==> src/rtl/bldc_commutator.sv <==
`default_nettype none
// =============================================================================
// bldc_commutator : six-step BLDC commutation with dead time, PWM gating,
//                   fault/hall-error blanking and step-period measurement.
// Revision        : 1.0
// =============================================================================
module bldc_commutator #(
  parameter int unsigned DTI_CYCLES = 1024,
  parameter int unsigned PERIOD_W   = 24
) (
  input  logic                clk,
  input  logic                reset_n,
  input  logic [2:0]          hall,
  input  logic                dir,
  input  logic                enable,
  input  logic                pwm_in,
  input  logic                fault_n,
  input  logic                clear_fault,
  output logic                inha,
  output logic                inla,
  output logic                inhb,
  output logic                inlb,
  output logic                inhc,
  output logic                inlc,
  output logic [2:0]          sector,
  output logic                hall_error,
  output logic                fault,
  output logic [PERIOD_W-1:0] step_period,
  output logic                step_valid
);

  localparam logic [1:0]          ST_OFF   = 2'd0;
  localparam logic [1:0]          ST_DEAD  = 2'd1;
  localparam logic [1:0]          ST_DRIVE = 2'd2;
  localparam logic [1:0]          ST_HERR  = 2'd3;
  localparam logic [2:0]          SEC_INV  = 3'd7;
  localparam logic [15:0]         DT_LOAD  = 16'(DTI_CYCLES - 1);
  localparam logic [PERIOD_W-1:0] CNT_MAX  = '1;

  function automatic logic [2:0] decode(input logic [2:0] h);
    case (h)
      3'b101:  decode = 3'd0;
      3'b100:  decode = 3'd1;
      3'b110:  decode = 3'd2;
      3'b010:  decode = 3'd3;
      3'b011:  decode = 3'd4;
      3'b001:  decode = 3'd5;
      default: decode = SEC_INV;
    endcase
  endfunction

  // Pattern word is {gl[c:a], gh[c:a]}.
  function automatic logic [5:0] pattern(input logic [2:0] s, input logic d);
    case ({d, s})
      4'b1_000: pattern = 6'b010_100;
      4'b1_001: pattern = 6'b010_001;
      4'b1_010: pattern = 6'b100_001;
      4'b1_011: pattern = 6'b100_010;
      4'b1_100: pattern = 6'b001_010;
      4'b1_101: pattern = 6'b001_100;
      4'b0_000: pattern = 6'b100_010;
      4'b0_001: pattern = 6'b001_010;
      4'b0_010: pattern = 6'b001_100;
      4'b0_011: pattern = 6'b010_100;
      4'b0_100: pattern = 6'b010_001;
      4'b0_101: pattern = 6'b100_001;
      default:  pattern = 6'b000_000;
    endcase
  endfunction

  logic [1:0]          state_q, state_d;
  logic [2:0]          sector_q;
  logic                herr_q;
  logic                fault_q;
  logic [15:0]         dt_cnt_q;
  logic [2:0]          tgt_sec_q;
  logic                tgt_dir_q;
  logic [5:0]          gates_q, gates_d;
  logic [2:0]          prev_sec_q;
  logic [PERIOD_W-1:0] cnt_q;
  logic [PERIOD_W-1:0] period_q;
  logic                svalid_q;

  logic change;
  logic blank;
  logic dt_load;
  logic step_det;

  // Target is the (sector, dir) latched when dead time started.
  assign change   = (sector_q != tgt_sec_q) || (dir != tgt_dir_q);
  assign blank    = fault_q || !fault_n || !enable;
  assign dt_load  = (state_d == ST_DEAD) && ((state_q != ST_DEAD) || change);
  assign step_det = (sector_q != SEC_INV) && (prev_sec_q != SEC_INV) &&
                    (sector_q != prev_sec_q);

  always_ff @(posedge clk or negedge reset_n) begin
    if (!reset_n) begin
      state_q <= ST_OFF;
    end else begin
      state_q <= state_d;
    end
  end

  always_comb begin
    state_d = state_q;
    if (blank) begin
      state_d = ST_OFF;
    end else if (sector_q == SEC_INV) begin
      state_d = ST_HERR;
    end else begin
      case (state_q)
        ST_OFF, ST_HERR: state_d = ST_DEAD;
        ST_DEAD:         if (!change && dt_cnt_q == 16'd0) state_d = ST_DRIVE;
        ST_DRIVE:        if (change) state_d = ST_DEAD;
        default:         state_d = ST_OFF;
      endcase
    end
  end

  always_comb begin
    gates_d = 6'b000_000;
    if (state_d == ST_DRIVE) begin
      gates_d = pattern(sector_q, dir);
    end
  end

  always_ff @(posedge clk or negedge reset_n) begin
    if (!reset_n) begin
      sector_q  <= SEC_INV;
      herr_q    <= 1'b0;
      fault_q   <= 1'b0;
      dt_cnt_q  <= 16'd0;
      tgt_sec_q <= SEC_INV;
      tgt_dir_q <= 1'b0;
      gates_q   <= 6'b000_000;
    end else begin
      sector_q <= decode(hall);
      herr_q   <= (hall == 3'b000) || (hall == 3'b111);
      gates_q  <= gates_d;
      if (!fault_n) begin
        fault_q <= 1'b1;
      end else if (clear_fault) begin
        fault_q <= 1'b0;
      end
      // A target change while already in dead time restarts the full interval.
      if (dt_load) begin
        dt_cnt_q  <= DT_LOAD;
        tgt_sec_q <= sector_q;
        tgt_dir_q <= dir;
      end else if (state_q == ST_DEAD && dt_cnt_q != 16'd0) begin
        dt_cnt_q <= dt_cnt_q - 16'd1;
      end
    end
  end

  always_ff @(posedge clk or negedge reset_n) begin
    if (!reset_n) begin
      prev_sec_q <= SEC_INV;
      cnt_q      <= '0;
      period_q   <= '0;
      svalid_q   <= 1'b0;
    end else begin
      prev_sec_q <= sector_q;
      svalid_q   <= step_det;
      if (step_det) begin
        period_q <= cnt_q;
        cnt_q    <= PERIOD_W'(1);
      end else if (cnt_q != CNT_MAX) begin
        cnt_q <= cnt_q + PERIOD_W'(1);
      end
    end
  end

  assign inha        = gates_q[0] & pwm_in;
  assign inhb        = gates_q[1] & pwm_in;
  assign inhc        = gates_q[2] & pwm_in;
  assign inla        = gates_q[3];
  assign inlb        = gates_q[4];
  assign inlc        = gates_q[5];
  assign sector      = sector_q;
  assign hall_error  = herr_q;
  assign fault       = fault_q;
  assign step_period = period_q;
  assign step_valid  = svalid_q;

endmodule
`default_nettype wire

==> config.mk <==
export PLATFORM = ihp-sg13g2
export DESIGN_NAME = bldc_commutator
export DESIGN_NICKNAME = d
export VERILOG_FILES = /design/src/rtl/bldc_commutator.sv
export SDC_FILE = /design/constraint.sdc
export NUM_CORES = 1
export LEC_CHECK = 0
export BUFFER_PORTS_ARGS = -buffer_cell sg13g2_buf_2
export CAP_MARGIN = 20
export CORE_MARGIN = 24
export CORE_UTILIZATION = 56
export CTS_CLUSTER_SIZE = 6
export DETAILED_ROUTE_END_ITERATION = 6
export PLACE_DENSITY = 0.79
export SYNTH_ARGS = -nofsm -noshare
export SYNTH_HDL_FRONTEND = slang
export SYNTH_SLANG_ARGS = --single-unit
==> constraint.sdc <==
create_clock -name clk -period 2.81 [get_ports clk]
set_clock_uncertainty 0.05 [all_clocks]
set_input_delay 0.281 -clock clk [delete_from_list [all_inputs] [get_ports clk]]
set_output_delay 0.281 -clock clk [all_outputs]
set_load 0.01 [all_outputs]
==> out/results.ini <==
[setup_path]
critPathKind = reg2reg
rr_startpoint = sector[1]$_DFF_PN1_
path_cells = and2_1 -> nand2_1 -> o21ai_1 -> a221oi_1 -> buf_1 -> buf_1 -> nand3b_1
worstPathRequired_ns = 2.97
r2r_end = cnt_q[0]$_DFFE_PN0P_
crit_fanout = 8
critPathMaxStageDelay_ns = 0.40
critPathSlowestCell = a221oi_1
worstRegToRegCells = 7
r2r_slack_ns = 1.16
arrival_ns = 1.81
crit_path_start_kind = register
cpMostUsedCell = buf_1
critical_path.endpoint_type = register
path_buf_inv = 2
crit_family = buffers and inverters

[layout]
drive_gt1_frac = 0.164
area_delta_synth_final_pct = 11.1
fin_util = 0.651
diodes = 0
layout.nets = 458
finalInstanceArea_mm2 = 0.00816

[detailed_routing]
vias_per_cell = 6.29
postRouteAntennaNets = 0
drt-total-wl_um = 11300
drc = 0
wl_per_cell_um = 24.8
wl_metal3_um = 5460
drt-initial-drc-count = 145
drt_first_pass_iters = 5
wl_metal2_um = 5650
wl_metal4_um = 211
num_vias = 2873

[sta]
finalCritPeriodShare = 0.586
final.setup.worst_slack_ns = 1.16
setup_viol = 0
period_needed_ns = 1.65
slew_violations = 0
fin_setup_tns_ns = 0
max_slew_margin = 0.816
fanout_violations = 1
final_hold_viol_count = 0
rsz0062_at_grt = false
fmax_ghz = 0.607
tightest_slew_ns = 0.461

[cts]
cts.path.max_buffers = 2
clk_pin_slew_ns = 0.04
cts_buffers = 17
post-cts-setup-buffer-count = 0
ctsResizeCount = 0
htree_levels = 4
root_buffer = buf_4
holdBufCountCts = 0
clk_latency_ns = 0.33
clock_sinks = 85
cts_tree = done

[synth]
seq_area_frac_synth = 0.567
synthesis.area_mm2 = 0.00734
synth_seq_cells = 85
synthCells = 374
syn_nets = 384
yosysWarnings = 1
synth_cell_type_count = 35
ys.flop_type = dfrbpq_1
syn_avg_cell_area_um2 = 19.6

[placed_design]
dpl.hpwl_um = 8550
io_buffers = 45
pre_cts_ws_ns = 1.16
gp_congestion = 0.515
postPlaceCellArea_mm2 = 0.00770

[floorplanning]
die_h_um = 162
num_io_pins = 46
num_rows = 29
start_util = 0.586
die_area_mm2 = 0.0264
die_w_um = 162
n_tap_cell = 0
core_area_mm2 = 0.0125

[global_route]
grt_pass1_vias = 2983
grt_overflow_total = 0
grt_use_total = 0.0605
grt_max_degree = 17
grt_pass1_wl_um = 18400
antenna_found_initial = 0

[power]
p_leak_nw = 322
irDropWorstVdd_v = 0.00291
cellPowerDensity_mw_per_mm2 = 329

[min_path]
min_path_type = in2reg
min_to = fault$_DFFE_PN0P_
hold_depth = 2
hp-start = clear_fault

[job]
drv_cap = 0

[run_status]
status = complete, but fails checks
violations = fanout limit

[where the power goes]
group          switching (W)  internal, W
sequential         0.0000371      0.00170
clock               0.000311     0.000440
combinational       0.000103    0.0000953
total               0.000451      0.00223
[cell type report]
cell class,count,area (um^2)
fillers,591,4370
clock inverters,11,59.9
repair buffers,75,626
clock buffers,17,392
inverters,16,88.9
flip-flops and latches,85,4160
multi-input cells,253,2830
[cell families after synthesis]
logic type | Yosys count | synth area share
multiplexers | 33 | 0.0816
buffers and inverters | 36 | 0.0477
AO/OA/AOI/OAI | 52 | 0.0727
flip-flops | 85 | 0.567
AND/OR/NAND/NOR | 147 | 0.189
XOR/XNOR | 21 | 0.0415
[per-stage QoR]
| step | hold slack (ns) | cells | total power, W |
|---|---|---|---|
| after global placement | 0.208 | 429 | 0.00194 |
| after floorplan | 0.162 | 374 | 0.00188 |
| after CTS | 0.0188 | 457 | 0.00270 |
| after detailed placement | 0.225 | 429 | 0.00195 |
| after global routing | 0.00628 | 457 | 0.00277 |
| final | 0.0365 | 457 | 0.00268 |
[layer usage]
layer | vias up | global-route usage | share of wire
Metal2 | 1307 | 0.146 | 0.50
Metal1 | 1523 | - | -
Metal3 | 43 | 0.101 | 0.48
Metal4 | 0 | 0 | 0.019
Metal5 | - | 0 | 0
[placed cells by master, fill, tap and decap left out, types with 2 or more instances in the layout]
cell       n
buf_2     45
a21oi_2    7
nand2_1   24
and4_1     8
a221oi_1   2
mux2_1    33
nor3_1    19
inv_1     26
a21o_1     3
or4_1      2
nor2_1    28
xor2_1     8
xnor2_1   13
o21ai_1   18
nand4_1    8
a21oi_1   21
nor4_1     3
buf_1     30
nor2b_1    7
nand2b_1   4
or3_1      3
and2_1     9
dfrbpq_1  85
buf_8     16
nand3b_1   5
nand2_2    2
nand3_1   16
and3_1     5
[cell usage after synthesis (all sizes together) (9+ instances only)]
master,number,area [um^2]
mux2,33,599
nand3,16,145
and2,9,81.6
inv,16,88.9
nor2,28,203
nand2,26,196
o21ai,18,163
dfrbpq,85,4160
xnor2,13,189
a21oi,28,292
buf,20,261
nor3,20,189
[worst max-delay path by stage]
| stage | slack [ns] | to | from | cells after the start |
|---|---|---|---|---|
| floorplan | 1.57 | dt_cnt_q[7]$_DFFE_PN0P_ | dir | 6 |
| global placement | 1.26 | cnt_q[0]$_DFFE_PN0P_ | sector[1]$_DFF_PN1_ | 7 |
| detailed placement | 1.16 | cnt_q[0]$_DFFE_PN0P_ | sector[1]$_DFF_PN1_ | 7 |
| CTS | 1.15 | cnt_q[0]$_DFFE_PN0P_ | sector[1]$_DFF_PN1_ | 7 |
| global route | 1.02 | cnt_q[0]$_DFFE_PN0P_ | sector[1]$_DFF_PN1_ | 7 |
| finish | 1.16 | cnt_q[0]$_DFFE_PN0P_ | sector[1]$_DFF_PN1_ | 7 |
[registers in the layout, summed over array words and instances (netlist names)]
| name | flops |
|---|---|
| fault | 1 |
| tgt_sec_q | 3 |
| sector | 3 |
| gates_q | 6 |
| hall_error | 1 |
| prev_sec_q | 3 |
| tgt_dir_q | 1 |
| state_q | 2 |
| step_period | 24 |
| dt_cnt_q | 16 |
| step_valid | 1 |
| cnt_q | 24 |
No activity file was read; power rests on OpenSTA's default activity.
